## config.mk

```make
export PLATFORM = ihp-sg13g2
export DESIGN_NAME = pcileech_sysctl
export DESIGN_NICKNAME = d
export VERILOG_FILES = /design/src/rtl/pcileech_sysctl_pkg.sv /design/src/rtl/pcileech_sysctl_ledch.sv /design/src/rtl/pcileech_sysctl.sv
export SDC_FILE = /design/constraint.sdc
export NUM_CORES = 1
export LEC_CHECK = 0
export BUFFER_PORTS_ARGS = -buffer_cell sg13g2_buf_4
export CELL_PAD_IN_SITES_DETAIL_PLACEMENT = 0
export CELL_PAD_IN_SITES_GLOBAL_PLACEMENT = 1
export CORE_MARGIN = 22
export CORE_UTILIZATION = 47
export DETAILED_ROUTE_END_ITERATION = 16
export GPL_TIMING_DRIVEN = 0
export HOLD_SLACK_MARGIN = 0.12
export PLACE_DENSITY_LB_ADDON = 0.1
export SKIP_CTS_REPAIR_TIMING = 1
export SYNTH_ARGS = -nofsm -noshare
export SYNTH_HDL_FRONTEND = slang
export SYNTH_SLANG_ARGS = --single-unit
export TNS_END_PERCENT = 50
```

## constraint.sdc

```tcl
create_clock -name clk -period 3.3 [get_ports clk]
set_clock_uncertainty 0.2 [all_clocks]
set_input_delay 0.33 -clock clk [delete_from_list [all_inputs] [get_ports clk]]
set_output_delay 0.33 -clock clk [all_outputs]
set_load 0.03 [all_outputs]
```

## src/rtl/pcileech_sysctl_pkg.sv

```systemverilog
// Shared types and constants for the system-control block: LED modes,
// reset-sequencer states and the hold counter width.
package pcileech_sysctl_pkg;

    localparam int SYSCTL_HOLD_W = 16;

    typedef enum logic [1:0] {
        LED_OFF       = 2'b00,
        LED_ON        = 2'b01,
        LED_ACT       = 2'b10,
        LED_HEARTBEAT = 2'b11
    } led_mode_t;

    typedef enum logic {
        S_HOLD = 1'b0,
        S_RUN  = 1'b1
    } rst_state_t;

endpackage

```

## src/rtl/pcileech_sysctl_ledch.sv

```systemverilog
// One LED channel: retriggerable activity stretch counter, mode mux and
// registered LED drive with optional XOR against the power-on blink phase.
module pcileech_sysctl_ledch
    import pcileech_sysctl_pkg::*;
#(
    parameter int STRETCH_BITS = 22
) (
    input  logic       clk,
    input  logic       rst,
    input  logic       rst_sys_i,
    input  logic       act_i,
    input  logic [1:0] mode_i,
    input  logic       heartbeat_i,
    input  logic       blink_i,
    output logic       led_o
);

    localparam logic [STRETCH_BITS:0] STRETCH_LOAD = {1'b1, {STRETCH_BITS{1'b0}}};

    logic [STRETCH_BITS:0] stretch_q, stretch_d;
    logic                  led_q, led_d;
    logic                  led_base;

    // NOTE: every signal assigned in always_comb gets a default first, so no path leaves it unassigned and no latch is inferred.
    always_comb begin
        stretch_d = stretch_q;
        if (rst_sys_i) begin
            stretch_d = '0;
        end else if (act_i) begin
            stretch_d = STRETCH_LOAD;
        end else if (stretch_q != '0) begin
            stretch_d = stretch_q - 1'b1;
        end
    end

    always_comb begin
        led_base = 1'b0;
        case (led_mode_t'(mode_i))
            LED_OFF:       led_base = 1'b0;
            LED_ON:        led_base = 1'b1;
            LED_ACT:       led_base = (stretch_q != '0);
            LED_HEARTBEAT: led_base = heartbeat_i;
            default:       led_base = 1'b0;
        endcase
        led_d = led_base ^ blink_i;
    end

    always_ff @(posedge clk or posedge rst) begin
        if (rst) begin
            stretch_q <= '0;
            led_q     <= 1'b0;
        end else begin
            stretch_q <= stretch_d;
            led_q     <= led_d;
        end
    end

    assign led_o = led_q;

endmodule

```

## src/rtl/pcileech_sysctl.sv

```systemverilog
// System control: 64-bit tick counter, held fabric reset sequencer and LED
// manager. Define SYSCTL_PWRON_BLINK_EN to invert all LEDs during the power-on window.
module pcileech_sysctl
    import pcileech_sysctl_pkg::*;
#(
    parameter int NUM_LEDS         = 2,
    parameter int RST_HOLD_CYCLES  = 64,
    parameter int BLINK_BIT        = 24,
    parameter int PWRON_WINDOW_BIT = 27,
    parameter int STRETCH_BITS     = 22
) (
    input  logic                  clk,
    input  logic                  rst,
    input  logic                  soft_rst_req,
    output logic [63:0]           tickcount64,
    output logic                  rst_sys,
    output logic                  ft601_rst_n,
    output logic                  pwron_blink,
    input  logic [2*NUM_LEDS-1:0] led_mode,
    input  logic [NUM_LEDS-1:0]   led_act,
    output logic [NUM_LEDS-1:0]   led_out
);

    localparam logic [SYSCTL_HOLD_W-1:0] HOLD_LAST = SYSCTL_HOLD_W'(RST_HOLD_CYCLES - 1);

    logic [63:0]              tick_q;
    rst_state_t               state_q;
    logic [SYSCTL_HOLD_W-1:0] hold_cnt_q;
    logic                     rst_sys_q;
    logic                     blink_phase;

    always_ff @(posedge clk or posedge rst) begin
        if (rst) begin
            tick_q <= '0;
        end else begin
            tick_q <= tick_q + 64'd1;
        end
    end

    // rst_sys follows the state one cycle late, so the hold spans exactly RST_HOLD_CYCLES outputs.
    always_ff @(posedge clk or posedge rst) begin
        if (rst) begin
            state_q    <= S_HOLD;
            hold_cnt_q <= '0;
            rst_sys_q  <= 1'b1;
        end else begin
            rst_sys_q <= (state_q == S_HOLD);
            case (state_q)
                S_HOLD: begin
                    if (soft_rst_req) begin
                        hold_cnt_q <= '0;
                    end else if (hold_cnt_q == HOLD_LAST) begin
                        state_q    <= S_RUN;
                        hold_cnt_q <= '0;
                    end else begin
                        hold_cnt_q <= hold_cnt_q + 1'b1;
                    end
                end
                S_RUN: begin
                    if (soft_rst_req) begin
                        state_q    <= S_HOLD;
                        hold_cnt_q <= '0;
                    end
                end
                default: begin
                    state_q    <= S_HOLD;
                    hold_cnt_q <= '0;
                end
            endcase
        end
    end

`ifdef SYSCTL_PWRON_BLINK_EN
    logic pwron_q;

    always_ff @(posedge clk or posedge rst) begin
        if (rst) begin
            pwron_q <= 1'b0;
        end else begin
            pwron_q <= tick_q[BLINK_BIT] & (tick_q[63:PWRON_WINDOW_BIT] == '0);
        end
    end

    assign blink_phase = pwron_q;
`else
    assign blink_phase = 1'b0;
`endif

    for (genvar i = 0; i < NUM_LEDS; i++) begin : g_led
        pcileech_sysctl_ledch #(
            .STRETCH_BITS (STRETCH_BITS)
        ) u_ledch (
            .clk         (clk),
            .rst         (rst),
            .rst_sys_i   (rst_sys_q),
            .act_i       (led_act[i]),
            .mode_i      (led_mode[2*i +: 2]),
            .heartbeat_i (tick_q[BLINK_BIT+2]),
            .blink_i     (blink_phase),
            .led_o       (led_out[i])
        );
    end

    assign tickcount64 = tick_q;
    assign rst_sys     = rst_sys_q;
    assign ft601_rst_n = ~rst_sys_q;
    assign pwron_blink = blink_phase;

endmodule

```

**Word level (Yosys, flattened, before mapping)**

Index checks and enable logic that the tools add are counted.
W data, S select, Z words.

- Divide/modulo/power cells: 0
- Bitwise gates (word level): 2
- Multiply operators: 0
- Shift-type cells: 0
- Reduce and logical (&&, ||, !) cells: 6
- Mux-type cells: 16
- Order comparisons: 0
- Add/sub/neg operators: 4
- Equality and inequality tests: 8

Operators by type and width:

| kind | number |
|---|---|
| $mux W23 | 6 |
| $add A64 B1 Y64 const B | 1 |
| $mux W16 | 3 |
| $reduce_bool A23 Y1 | 2 |
| $sub A23 B1 Y23 const B | 2 |
| $pmux W16 S2 | 1 |
| $add A16 B1 Y16 const B | 1 |
| $eq A16 B6 Y1 const B | 1 |
| $eq A2 B2 Y1 const B | 4 |
| $pmux W1 S4 | 2 |
| $reduce_bool A3 Y1 | 2 |
| $eq A2 B1 Y1 const B | 2 |
| $logic_not A2 Y1 | 2 |
| $mux W1 | 3 |
| $ne A2 B2 Y1 const B | 1 |
| $not A1 Y1 | 2 |
| $pmux W1 S2 | 1 |

- Bits in writable memories: 0
- Bits in read-only memories: 0
- Flip-flop bits (word level): 130
- Bits in latches: 0
- Word-level logic and storage cells: 44
- Memories: 0
- Input port bits: 9

**Logic depth before layout (Yosys ltp)**

Gate-level depths: netlist of the first run.

- Depth after elaboration: 4
- Mapped depth: 9
- Gate-level depth less buffers: 5

**Hierarchy**

Synthesis of the first run repeated with hierarchy kept, for this count alone.

- Cells, all modules: 655
- Area total of the unflattened synthesis: 12018.5 um^2

By module, submodules not included:

| module | cells an instance | sequential area each (um^2) | area each (um^2) | instances |
|---|---|---|---|---|
| pcileech_sysctl | 331 | 4017.1 | 6756.8 | 1 |
| pcileech_sysctl_ledch | 162 | 1175.7 | 2630.8 | 2 |

**Worst setup path after synthesis of the first run**

No wires, ideal clock.

- Path type: reg2reg
- From: register tick_q[0], in the netlist tickcount64[0]
- To: register tick_q[52], in the netlist tickcount64[52]
- Library setup time: 0.127 ns
- Setup slack: 1.586 ns
- Path buffers: 4
- Data required time: 2.973 ns
- Period minus slack after synthesis: 1.714 ns
- Data arrival time: 1.387 ns
- Stages on the path, launching flop included: 10
- Cell sequence: dfrbpq_1 -> buf_2 -> and4_1 -> and4_1 -> buf_4 -> and4_1 -> buf_4 -> buf_8 -> nand3_1 -> xnor2_1

- Word-level cells in the longest chain between the ends: 1

Ends and longest elaborated chain:

| item | RTL line | RTL |
|---|---|---|
| start: declaration | pcileech_sysctl.sv:26 | `logic [63:0] tick_q;` |
| start signal: assignment | pcileech_sysctl.sv:36 | `tick_q <= tick_q + 64'd1;` |
| $add A64 B1 Y64 | pcileech_sysctl.sv:36 |  |

Every way passes these cells.
A chain may end at the register's enable or synchronous reset.

**Worst setup path in the final report of the first run**

- From: register tick_q[0], in the netlist tickcount64[0]
- To: register tick_q[40], in the netlist tickcount64[40]

Same word-level chain as after synthesis.

==> results of run 1 <==
[area by class of cell]
class / instances / area, µm² / area share [%]
clock buffer: 49 / 1500 / 10.4
clock inverter: 2 / 10.9 / 0.0755
inverter: 22 / 120 / 0.831
sequential: 130 / 6370 / 44.2
multi-input combinational: 428 / 4560 / 31.6
timing repair buffer: 122 / 1570 / 10.9
buffer: 34 / 287 / 1.99
tie: 1 / 7.26 / 0.0503
[registers in the layout, indices dropped and copies added, names as in the netlist]
register                 cells
g_led.u_ledch.led_o          2
g_led.u_ledch.stretch_q     46
hold_cnt_q                  16
rst_sys                      1
state_q                      1
tickcount64                 64
[worst max-delay path, stage by stage (launching register included)]
cell and delay, ns:
dfrbpq_1 0.18, buf_2 0.11, and4_1 0.21, and4_1 0.19, buf_4 0.10, buf_1 0.17
and4_1 0.20, buf_4 0.10, buf_1 0.20, buf_8 0.13, buf_1 0.16, nand3_1 0.14
xnor2_1 0.12
[per-stage QoR]
step	hold WS, ns	cells
floorplan	0.0183	615
global placement	0.0381	690
detailed placement	0.0423	722
CTS	-0.0954	773
global route	0.120	788
finish	0.0923	788
[synth_stat cells, types with 20 or more instances]
| cell type | number |
|---|---|
| nand3_1 | 36 |
| xor2_1 | 31 |
| nor3_1 | 20 |
| nand2_1 | 36 |
| o21ai_1 | 22 |
| inv_1 | 22 |
| nand4_1 | 27 |
| xnor2_1 | 61 |
| a21oi_1 | 30 |
| nor2_1 | 75 |
| dfrbpq_1 | 130 |
| buf_1 | 26 |
[layer usage]
layer,vias up,wire (µm),part of all wire [%]
Metal1,2549,-,-
Metal2,2161,10900,55
Metal3,64,8690,44
Metal4,2,248,1.2
Metal5,-,2,0.010
[kinds of logic after synthesis]
group | synth area share (%)
flops | 56.2
other cells | 0.0640
buf+inv | 3.58
simple gates | 22.6
compound gates | 4.40
xor+xnor | 11.8
mux | 1.44
[worst min-delay path by stage]
stage	cells past startpoint	endpoint	slack [ns]	startpoint
after floorplan	0	rst_sys$_DFF_PP1_	0.02	state_q$_DFF_PP0_
after global placement	0	rst_sys$_DFF_PP1_	0.04	state_q$_DFF_PP0_
after detailed placement	0	rst_sys$_DFF_PP1_	0.04	state_q$_DFF_PP0_
after CTS	2	g_led[1].u_ledch.led_o$_DFF_PP0_	-0.1	led_mode[2]
after global routing	1	tickcount64[59]$_DFF_PP0_	0.12	tickcount64[59]$_DFF_PP0_
final	1	tickcount64[54]$_DFF_PP0_	0.09	tickcount64[54]$_DFF_PP0_
[power breakdown]
| part | switching, mW | total [mW] | internal, mW |
|---|---|---|---|
| logic | 0.0326 | 0.0501 | 0.0174 |
| clock network | 0.573 | 2.01 | 1.44 |
| registers | 0.00202 | 2.14 | 2.13 |
==> results_tabular.tex, run 1 <==
\begin{tabular}{lr}
\hline
Metric & Value \\
\hline
\multicolumn{2}{l}{\textbf{Worst setup path}} \\
Sort of element at the start of the critical path & flop \\
Setup Crit Path Kind & reg2reg \\
Crit. End Element & flop \\
Setup crit end & tickcount64[40]\$\_DFF\_PP0\_ \\
Number of cells on the worst reg-to-reg path & 12 \\
Timing startpoint of the critical path & tickcount64[0]\$\_DFF\_PP0\_ \\
Worst R2R End & tickcount64[40]\$\_DFF\_PP0\_ \\
Arrival time of data at the critical path endpoint & $\sim$2.4 ns \\
Critical path data required time & 3.34 ns \\
Largest fanout of any net on the critical path & 8 \\
Beginning of the worst register-to-register path & tickcount64[0]\$\_DFF\_PP0\_ \\
Worst setup slack for register-to-register paths & between 0.9 and 1 ns \\
\multicolumn{2}{l}{\textbf{Routing}} \\
Vias & approximately 4,800 \\
Final routed DRC violation total & 0 \\
Via density per instance & $\sim$6 \\
First-iteration detailed-routing DRC count & between 200 and 250 \\
Routed wire length per instance & 25.2 µm \\
Post-route antenna net violation count & 0 \\
Router iterations before antenna repair & 4 \\
Total routed wirelength & 19,900 µm \\
\multicolumn{2}{l}{\textbf{Logic synthesis}} \\
Average cell area after synthesis & about 18 µm² \\
Cell accounting for the most synthesized area & dfrbpq\_1 \\
Main flop type after synthesis & dfrbpq\_1 \\
Sequential cell area fraction in the yosys report & between 50 and 60\% \\
Synthesized flop and latch total & 130 \\
Post-synthesis cell count & between 600 and 700 \\
Area share of the largest cell type after synthesis & between 50\% and 60\% \\
Synth Warn \# & 1 \\
Synth top area cells & dfrbpq\_1 56\%, xnor2\_1 7.8\%, nor2\_1 4.8\% \\
Netlist area before placement & 11,300 µm² \\
Count of distinct cell types in the synthesized netlist & 30 \\
Post-Syn Nets & roughly 620 \\
\multicolumn{2}{l}{\textbf{Clock tree}} \\
Worst-case clock buffer depth & 3 \\
Maximum level of the CTS H-tree & 5 \\
Clock slew at reported path FFs & approximately 0.020 ns \\
Total clock buffers created by CTS & 49 \\
TritonCTS clock tree & done \\
Root buffer cell & buf\_8 \\
Clock latency reported for the late side of the worst-skew pair & 0.37 ns \\
Sink count of the clock tree & 130 \\
\multicolumn{2}{l}{\textbf{Global route}} \\
Pin count of the biggest net entering global routing & 17 \\
Overall routing resource usage & 6.83\% \\
Layer with the highest usage after global routing & Metal2 \\
Final global-route overflow total & 0 \\
Antenna violations before repair & 0 \\
Wire length of the first global-routing pass & approximately 31,000 µm \\
Metal3 Track Usage GR & between 10\% and 20\% \\
Global Route Metal2 Usage & 17.5\% \\
Global routing usage on Metal4 & 0\% \\
Via count of the first global-routing pass & 4,874 \\
\multicolumn{2}{l}{\textbf{Cells and area}} \\
Area growth syn-to-layout & 27.2\% \\
Inserted Diodes & 0 \\
Final std cell area, no fill & 14,400 µm² \\
Fraction of layout cells with a size suffix above 1 & 17.8\% \\
Most common cell after layout, fill and taps aside & dfrbpq\_1 \\
Number of fill cells in the layout & $\sim$1,200 \\
Most frequent cells in the layout & 130 x dfrbpq\_1, 77 x buf\_4, 75 x nor2\_1, 61 x xnor2\_1, 58 x buf\_1 \\
Layout Utilization & roughly 60\% \\
Nets & between 700 and 800 \\
\multicolumn{2}{l}{\textbf{Timing}} \\
Worst-margin pin slew & just over 0.4 ns \\
Final Setup Violations & 0 \\
Fraction of the cycle the final worst path needs & roughly 71\% \\
Worst relative slew slack & 83.7\% \\
Final Hold Viols & 0 \\
Pins over their fanout limit & 1 \\
Setup Total Neg Slack & 0 ns \\
Unrepaired setup endpoints after global routing & no \\
Highest clock rate & roughly 430 MHz \\
Post-route setup slack & 0.967 ns \\
Shortest period the worst path allows & 2.33 ns \\
Number of pins exceeding their max-slew limit in the final report & 0 \\
\multicolumn{2}{l}{\textbf{Power and ir drop}} \\
Power density over the cells & 291 nW/µm² \\
Static leakage & approximately 670 nW \\
Overall power of the completed layout & approximately 4.2 mW \\
Largest vdd supply drop & approximately 4.7 mV \\
\multicolumn{2}{l}{\textbf{Die}} \\
Area of the die & about 40,000 µm² \\
Starting density of the core & approximately half \\
Row cnt & 40 \\
Core footprint & between 20,000 and 25,000 µm² \\
X dimension of the die & 199 µm \\
Well-tap cell count & 0 \\
Die H & between 150 and 200 µm \\
Top-level port count & 78 \\
\multicolumn{2}{l}{\textbf{Run status}} \\
Violated checks & fanout limit \\
Status & complete, but fails checks \\
\multicolumn{2}{l}{\textbf{Place}} \\
HPWL after detailed placement & 14,600 µm \\
\# port buffers & 75 \\
Setup slack after placement & 0.981 ns \\
Post-detailed-placement cell area & roughly 13,000 µm² \\
RD Place Congestion & 0.527 \\
\multicolumn{2}{l}{\textbf{Job}} \\
Reported max-cap violation count & 0 \\
\multicolumn{2}{l}{\textbf{Min path}} \\
Worst min-delay path category & reg2reg \\
\hline
\end{tabular}
Power figures use the tool's default switching activity.
==> run 2: changes to the inputs <==
clock period = 2.31 ns   (was 3.3 ns; I/O delays follow)
==> results_tabular.tex, run 2 (synthesis gave the netlist of run 1 again) <==
\begin{tabular}{lr}
\hline
Metric & Value \\
\hline
\multicolumn{2}{l}{\textbf{Clock tree}} \\
Total clock buffers created by CTS & 49 \\
Clock slew at reported path FFs & 0.02 ns \\
Sink count of the clock tree & 130 \\
Clock latency reported for the late side of the worst-skew pair & 0.37 ns \\
Maximum level of the CTS H-tree & 5 \\
Root buffer cell & buf\_8 \\
Worst-case clock buffer depth & 3 \\
TritonCTS clock tree & done \\
\multicolumn{2}{l}{\textbf{Power and ir drop}} \\
Largest vdd supply drop & slightly below 6 mV \\
Power density over the cells & 415 nW/µm² \\
Overall power of the completed layout & approximately 6 mW \\
Static leakage & approximately 670 nW \\
\multicolumn{2}{l}{\textbf{Cells and area}} \\
Final std cell area, no fill & around 14,000 µm² \\
Fraction of layout cells with a size suffix above 1 & a little under a fifth \\
Most frequent cells in the layout & 130 x dfrbpq\_1, 77 x buf\_4, 75 x nor2\_1, 61 x xnor2\_1, 57 x buf\_1 \\
Layout Utilization & roughly three fifths \\
Most common cell after layout, fill and taps aside & dfrbpq\_1 \\
Area taken by flip-flops and latches & $\sim$6400 µm² \\
Area growth syn-to-layout & 27.7\% \\
Inserted Diodes & 0 \\
Nets & about 800 \\
Number of fill cells in the layout & about 1,200 \\
Largest register FFs & between 60 and 70 \\
Area occupied by multi-input gates & 4560 µm² \\
\multicolumn{2}{l}{\textbf{Run status}} \\
Violated checks & fanout limit \\
Status & complete, but fails checks \\
\multicolumn{2}{l}{\textbf{Timing}} \\
Shortest period the worst path allows & 2.10 ns \\
Highest clock rate & 476 MHz \\
Final Setup Violations & 0 \\
Post-route setup slack & 0.211 ns \\
Setup Total Neg Slack & 0 ns \\
Worst relative slew slack & 83.0\% \\
Unrepaired setup endpoints after global routing & no \\
Pins over their fanout limit & 1 \\
Worst-margin pin slew & approximately 0.43 ns \\
Final Hold Viols & 0 \\
Number of pins exceeding their max-slew limit in the final report & 0 \\
Fraction of the cycle the final worst path needs & about nine tenths \\
\multicolumn{2}{l}{\textbf{Worst setup path}} \\
Sort of element at the start of the critical path & flop \\
Setup crit end & tickcount64[40]\$\_DFF\_PP0\_ \\
Number of cells on the worst reg-to-reg path & 12 \\
Critical path data required time & approximately 2.4 ns \\
Arrival time of data at the critical path endpoint & 2.15 ns \\
Setup Crit Path Kind & reg2reg \\
Timing startpoint of the critical path & tickcount64[0]\$\_DFF\_PP0\_ \\
Largest fanout of any net on the critical path & 8 \\
Chain of cells forming the critical path & buf\_2 -> and4\_1 -> and4\_1 -> buf\_4 -> buf\_2 -> and4\_1 -> buf\_4 -> buf\_2 -> buf\_8 -> buf\_2 -> nand3\_1 -> xnor2\_1 \\
Most used cell, CP & buf\_2 \\
Worst setup slack for register-to-register paths & 0.21 ns \\
Beginning of the worst register-to-register path & tickcount64[0]\$\_DFF\_PP0\_ \\
Crit. End Element & flop \\
Slowest stage delay, CP & roughly 0.21 ns \\
Worst R2R End & tickcount64[40]\$\_DFF\_PP0\_ \\
Critical path's slowest cell & and4\_1 \\
\multicolumn{2}{l}{\textbf{Die}} \\
Starting density of the core & about half \\
X dimension of the die & $\sim$200 µm \\
Row cnt & 40 \\
Well-tap cell count & 0 \\
Die H & 199 µm \\
Area of the die & 39,700 µm² \\
Top-level port count & 78 \\
Core footprint & 23,400 µm² \\
\multicolumn{2}{l}{\textbf{Global route}} \\
Wire length of the first global-routing pass & between 30,000 and 40,000 µm \\
Via count of the first global-routing pass & between 5,000 and 6,000 \\
Antenna violations before repair & 0 \\
Final global-route overflow total & 0 \\
Pin count of the biggest net entering global routing & 17 \\
Overall routing resource usage & 6.97\% \\
\multicolumn{2}{l}{\textbf{Routing}} \\
Total routed wirelength & between 20,000 and 25,000 µm \\
Final routed DRC violation total & 0 \\
Via density per instance & 6.13 \\
Post-route antenna net violation count & 0 \\
Vias & 4,856 \\
Router iterations before antenna repair & 4 \\
Routed wire length per instance & between 20 and 30 µm \\
First-iteration detailed-routing DRC count & roughly 280 \\
\multicolumn{2}{l}{\textbf{Place}} \\
Setup slack after placement & -0.0110 ns \\
\# port buffers & 75 \\
HPWL after detailed placement & between 10,000 and 15,000 µm \\
RD Place Congestion & $\sim$0.53 \\
Post-detailed-placement cell area & around 13,000 µm² \\
\multicolumn{2}{l}{\textbf{Job}} \\
Reported max-cap violation count & 0 \\
\multicolumn{2}{l}{\textbf{Min path}} \\
Worst min-delay path category & reg2reg \\
\hline
\end{tabular}
==> run 2: layer usage <==
metal   part of all wire [%]  routed length [µm]  track usage, %  vias up
Metal3                    43                8780            10.8       60
Metal2                    55               11200            17.8     2223
Metal1                     -                   -               -     2573
Metal5                     0                   0               0        -
Metal4                   1.1                 227          0.0451        0
==> run 2: worst min path at each step <==
stage,start,endpoint,slack [ns],cells after the start
after global placement,state_q$_DFF_PP0_,rst_sys$_DFF_PP1_,0.03,0
after detailed placement,state_q$_DFF_PP0_,rst_sys$_DFF_PP1_,0.05,0
after floorplan,state_q$_DFF_PP0_,rst_sys$_DFF_PP1_,0.02,0
after CTS,led_mode[2],g_led[1].u_ledch.led_o$_DFF_PP0_,-0.19,2
final,tickcount64[24]$_DFF_PP0_,tickcount64[24]$_DFF_PP0_,0.1,1
after global routing,tickcount64[59]$_DFF_PP0_,tickcount64[59]$_DFF_PP0_,0.12,1
==> run 2: area by class of cell <==
cell class	instances	share of cell area [%]
Sequential cell	130	44.0
Buffer	34	1.98
Timing Repair Buffer	126	11.2
Multi-Input combinational cell	428	31.5
Tie cell	1	0.0501
Inverter	22	0.840
Clock inverter	2	0.0752
Clock buffer	49	10.4
==> run 2: through the flow <==
| stage | hold WS [ns] | instances |
|---|---|---|
| after global placement | 0.0298 | 690 |
| after global routing | 0.121 | 792 |
| after floorplan | 0.0183 | 615 |
| after detailed placement | 0.0457 | 724 |
| after CTS | -0.193 | 775 |
| final | 0.0962 | 792 |
==> run 2: critical path, delay by kind of cell (launching register included) <==
kind	cells	cell delay [ns]
xor+xnor	1	0.11
buf+inv	7	0.77
flops	1	0.18
simple gates	4	0.69
==> run 2: report_power, final <==
| group | total (mW) | switching (mW) | internal (mW) |
|---|---|---|---|
| clock network | 2.88 | 0.824 | 2.05 |
| registers | 3.05 | 0.00293 | 3.05 |
| logic | 0.0716 | 0.0460 | 0.0255 |
| total | 6.00 | 0.873 | 5.13 |
==> run 3: changes to the inputs <==
ABC_AREA = 1   (was default)
TNS_END_PERCENT = 10   (was 50)
==> results_tabular.tex, run 3 <==
\begin{tabular}{lr}
\hline
Metric & Value \\
\hline
\multicolumn{2}{l}{\textbf{Clock tree}} \\
Clock latency reported for the late side of the worst-skew pair & roughly 0.37 ns \\
Total clock buffers created by CTS & between 40 and 50 \\
Worst-case clock buffer depth & 3 \\
Clock slew at reported path FFs & roughly 0.02 ns \\
Sink count of the clock tree & between 100 and 150 \\
Maximum level of the CTS H-tree & 5 \\
Root buffer cell & buf\_8 \\
TritonCTS clock tree & done \\
\multicolumn{2}{l}{\textbf{Place}} \\
RD Place Congestion & about 0.53 \\
HPWL after detailed placement & 14,400 µm \\
Post-detailed-placement cell area & approximately 12,000 µm² \\
Setup slack after placement & -0.240 ns \\
\# port buffers & 76 \\
\multicolumn{2}{l}{\textbf{Cells and area}} \\
Nets & approximately 930 \\
Inserted Diodes & 0 \\
Final std cell area, no fill & approximately 15,000 µm² \\
Largest register FFs & 64 \\
Fraction of layout cells with a size suffix above 1 & between 20\% and 30\% \\
Most frequent cells in the layout & 137 x buf\_1, 125 x dfrbpq\_1, 101 x inv\_1, 77 x buf\_4, 63 x nand2\_1 \\
Area growth syn-to-layout & 36.3\% \\
Most common cell after layout, fill and taps aside & buf\_1 \\
\multicolumn{2}{l}{\textbf{Global route}} \\
Layer with the highest usage after global routing & Metal2 \\
Antenna violations before repair & 0 \\
Global Route Metal2 Usage & 17.2\% \\
Overall routing resource usage & between 6 and 7\% \\
Wire length of the first global-routing pass & between 30,000 and 40,000 µm \\
Global routing usage on Metal4 & 0\% \\
Final global-route overflow total & 0 \\
Metal3 Track Usage GR & 10.7\% \\
Via count of the first global-routing pass & between 5,000 and 6,000 \\
Pin count of the biggest net entering global routing & 17 \\
\multicolumn{2}{l}{\textbf{Timing}} \\
Worst relative slew slack & around 87\% \\
Shortest period the worst path allows & 2.40 ns \\
Unrepaired setup endpoints after global routing & yes \\
Final Setup Violations & 1 \\
Final Hold Viols & 0 \\
Number of pins exceeding their max-slew limit in the final report & 0 \\
Pins over their fanout limit & 1 \\
Fraction of the cycle the final worst path needs & 104\% \\
Worst-margin pin slew & $\sim$0.34 ns \\
Highest clock rate & between 400 and 500 MHz \\
Post-route setup slack & -0.0867 ns \\
Setup Total Neg Slack & -0.0867 ns \\
\multicolumn{2}{l}{\textbf{Logic synthesis}} \\
Synthesized flop and latch total & 130 \\
Post-Syn Nets & 650 \\
Area share of the largest cell type after synthesis & roughly 58\% \\
Cell with the most instances after synthesis & dfrbpq\_1 \\
Dominant combinational cell family by area after synthesis & simple AND/OR/NAND/NOR gates \\
Average cell area after synthesis & between 15 and 20 µm² \\
Cell accounting for the most synthesized area & dfrbpq\_1 \\
Mux contribution to synthesized area & 0\% \\
Netlist area before placement & between 10,000 and 15,000 µm² \\
Synth top area cells & dfrbpq\_1 58\%, xnor2\_1 6.3\%, inv\_1 4.9\% \\
Compound-cell area share of the yosys netlist & about 4.7\% \\
Main flop type after synthesis & dfrbpq\_1 \\
XOR/XNOR Fraction of Synth Area & under 10\% \\
Synthesized-area fraction occupied by and/or/nand/nor cells & 22.4\% \\
Post-synthesis cell count & about 640 \\
Count of distinct cell types in the synthesized netlist & 29 \\
Cell types with the highest counts after synthesis & 130 x dfrbpq\_1, 100 x inv\_1, 66 x nand2\_1, 55 x nor2\_1, 48 x xnor2\_1 \\
Sequential cell area fraction in the yosys report & between 50\% and 60\% \\
Synth Warn \# & 1 \\
\multicolumn{2}{l}{\textbf{Power and ir drop}} \\
Sequential Power Share & 51.1\% \\
Largest vdd supply drop & about 9.8 mV \\
Portion of total power attributed to the clock network & a little under half \\
Static leakage & about 620 nW \\
Internal power & 5.13 mW \\
Logic pwr share & 1.2\% \\
Net switching power & 0.850 mW \\
Switching power as a share of total power & between 10 and 15\% \\
Power density over the cells & 397 nW/µm² \\
\multicolumn{2}{l}{\textbf{Run status}} \\
Violated checks & fanout limit, setup timing \\
Status & complete, but fails checks \\
\multicolumn{2}{l}{\textbf{Die}} \\
Die H & 197 µm \\
Starting density of the core & a little under half \\
Well-tap cell count & 0 \\
X dimension of the die & between 150 and 200 µm \\
Area of the die & 38,900 µm² \\
Row cnt & 40 \\
Core footprint & 23,200 µm² \\
Top-level port count & between 70 and 80 \\
\multicolumn{2}{l}{\textbf{Job}} \\
Reported max-cap violation count & 0 \\
\multicolumn{2}{l}{\textbf{Worst setup path}} \\
Crit. End Element & flop \\
Largest fanout of any net on the critical path & 4 \\
Setup Crit Path Kind & reg2reg \\
Beginning of the worst register-to-register path & tickcount64[2]\$\_DFF\_PP0\_ \\
Critical path data required time & $\sim$2.4 ns \\
Arrival time of data at the critical path endpoint & $\sim$2.5 ns \\
Worst setup slack for register-to-register paths & -0.09 ns \\
Sort of element at the start of the critical path & flop \\
Number of cells on the worst reg-to-reg path & 26 \\
Worst R2R End & tickcount64[3]\$\_DFF\_PP0\_ \\
\multicolumn{2}{l}{\textbf{Min path}} \\
Number of cells on the worst hold path & 1 \\
Worst min-delay path category & reg2reg \\
Terminating pin of the worst hold path & tickcount64[31]\$\_DFF\_PP0\_ \\
Launch instance of the worst min-delay path & tickcount64[31]\$\_DFF\_PP0\_ \\
\multicolumn{2}{l}{\textbf{Routing}} \\
Post-route antenna net violation count & 0 \\
Router iterations before antenna repair & 4 \\
Vias & 5,086 \\
Routed wire length per instance & 22.6 µm \\
First-iteration detailed-routing DRC count & approximately 190 \\
Total routed wirelength & 20,800 µm \\
Via density per instance & 5.53 \\
Final routed DRC violation total & 0 \\
\hline
\end{tabular}
run 3: cell count changes in the layout (fill, tap and decap cells not counted), sizes merged, moves of 10 or more:
| cell | change |
|---|---|
| and2 | -10 |
| buf | +79 |
| inv | +79 |
| nand2 | +38 |
| nand3 | -11 |
| nand4 | -13 |
| nor2 | -13 |
| nor2b | +14 |
| nor3 | +34 |
| nor4 | -17 |
| xnor2 | -13 |
run 3: cells by family (layout without fill, tap and decap cells):
group                  Yosys count  in the layout
flip-flops                     130            130
AO/OA/AOI/OAI                   51             51
other                            1              1
buffers and inverters          112            391
XOR/XNOR                        71             71
AND/OR/NAND/NOR                276            276
run 3: area by class of cell:
cell class / count / area, µm²
multi-input cells: 398 / 4090
repair buffers: 228 / 2410
fillers: 1123 / 8100
flip-flops and latches: 130 / 6380
inverters: 101 / 557
plain buffers: 11 / 98.0
tie cells: 1 / 7.26
clock inverters: 2 / 10.9
clock buffers: 49 / 1500
run 3: per-layer routing:
layer   vias up  routed length [µm]
Metal3       58                8620
Metal1     2731                   -
Metal2     2294               11800
Metal4        3                 354
Metal5        -                   5
run 3: worst max-delay path by stage:
stage / startpoint / to / slack, ns / cells past startpoint
after global placement: tickcount64[0]$_DFF_PP0_ / tickcount64[55]$_DFF_PP0_ / -0.19 / 12
final: tickcount64[2]$_DFF_PP0_ / tickcount64[3]$_DFF_PP0_ / -0.09 / 26
after floorplan: tickcount64[0]$_DFF_PP0_ / tickcount64[53]$_DFF_PP0_ / 0.16 / 12
after CTS: g_led[1].u_ledch.stretch_q[0]$_DFFE_PP0P_ / g_led[1].u_ledch.stretch_q[18]$_DFFE_PP0P_ / -0.26 / 16
after detailed placement: g_led[1].u_ledch.stretch_q[0]$_DFFE_PP0P_ / g_led[1].u_ledch.stretch_q[18]$_DFFE_PP0P_ / -0.24 / 16
after global routing: tickcount64[2]$_DFF_PP0_ / tickcount64[3]$_DFF_PP0_ / -0.25 / 26
run 3: worst max-delay path, cell delays in order, from the launching register on:
cell      delay (ns)
dfrbpq_2        0.19
inv_1           0.06
nor3_2          0.16
buf_1           0.10
buf_1           0.07
buf_1           0.07
buf_1           0.08
buf_1           0.07
buf_1           0.06
buf_1           0.06
buf_1           0.06
buf_1           0.06
buf_1           0.07
buf_1           0.08
buf_1           0.07
buf_1           0.08
buf_1           0.07
buf_1           0.06
buf_1           0.07
buf_1           0.06
buf_1           0.07
buf_1           0.08
buf_1           0.07
buf_1           0.06
buf_1           0.07
buf_1           0.08
nor2b_2         0.03
run 3: through the flow:
step / instances / total power, mW / util, % / hold WS [ns]
2_1_floorplan: 641 / 3.11 / - / 0.0210
3_3_place_gp: 717 / 3.13 / 52.5 / 0.0563
3_5_place_dp: 746 / 3.14 / 53.4 / 0.0553
4_1_cts: 797 / 6.01 / 59.9 / -0.197
5_1_grt: 920 / 6.13 / 65.0 / 0.121
6_report: 920 / 5.98 / 65.0 / 0.0872
run 3: power groups by stage:
stage               Combinational (mW)  Clock, mW  Sequential, mW
floorplan                       0.0325          0            3.08
global placement                0.0521          0            3.08
detailed placement              0.0626          0            3.07
CTS                             0.0630       2.90            3.05
global route                    0.0788       3.00            3.05
finish                          0.0703       2.85            3.05
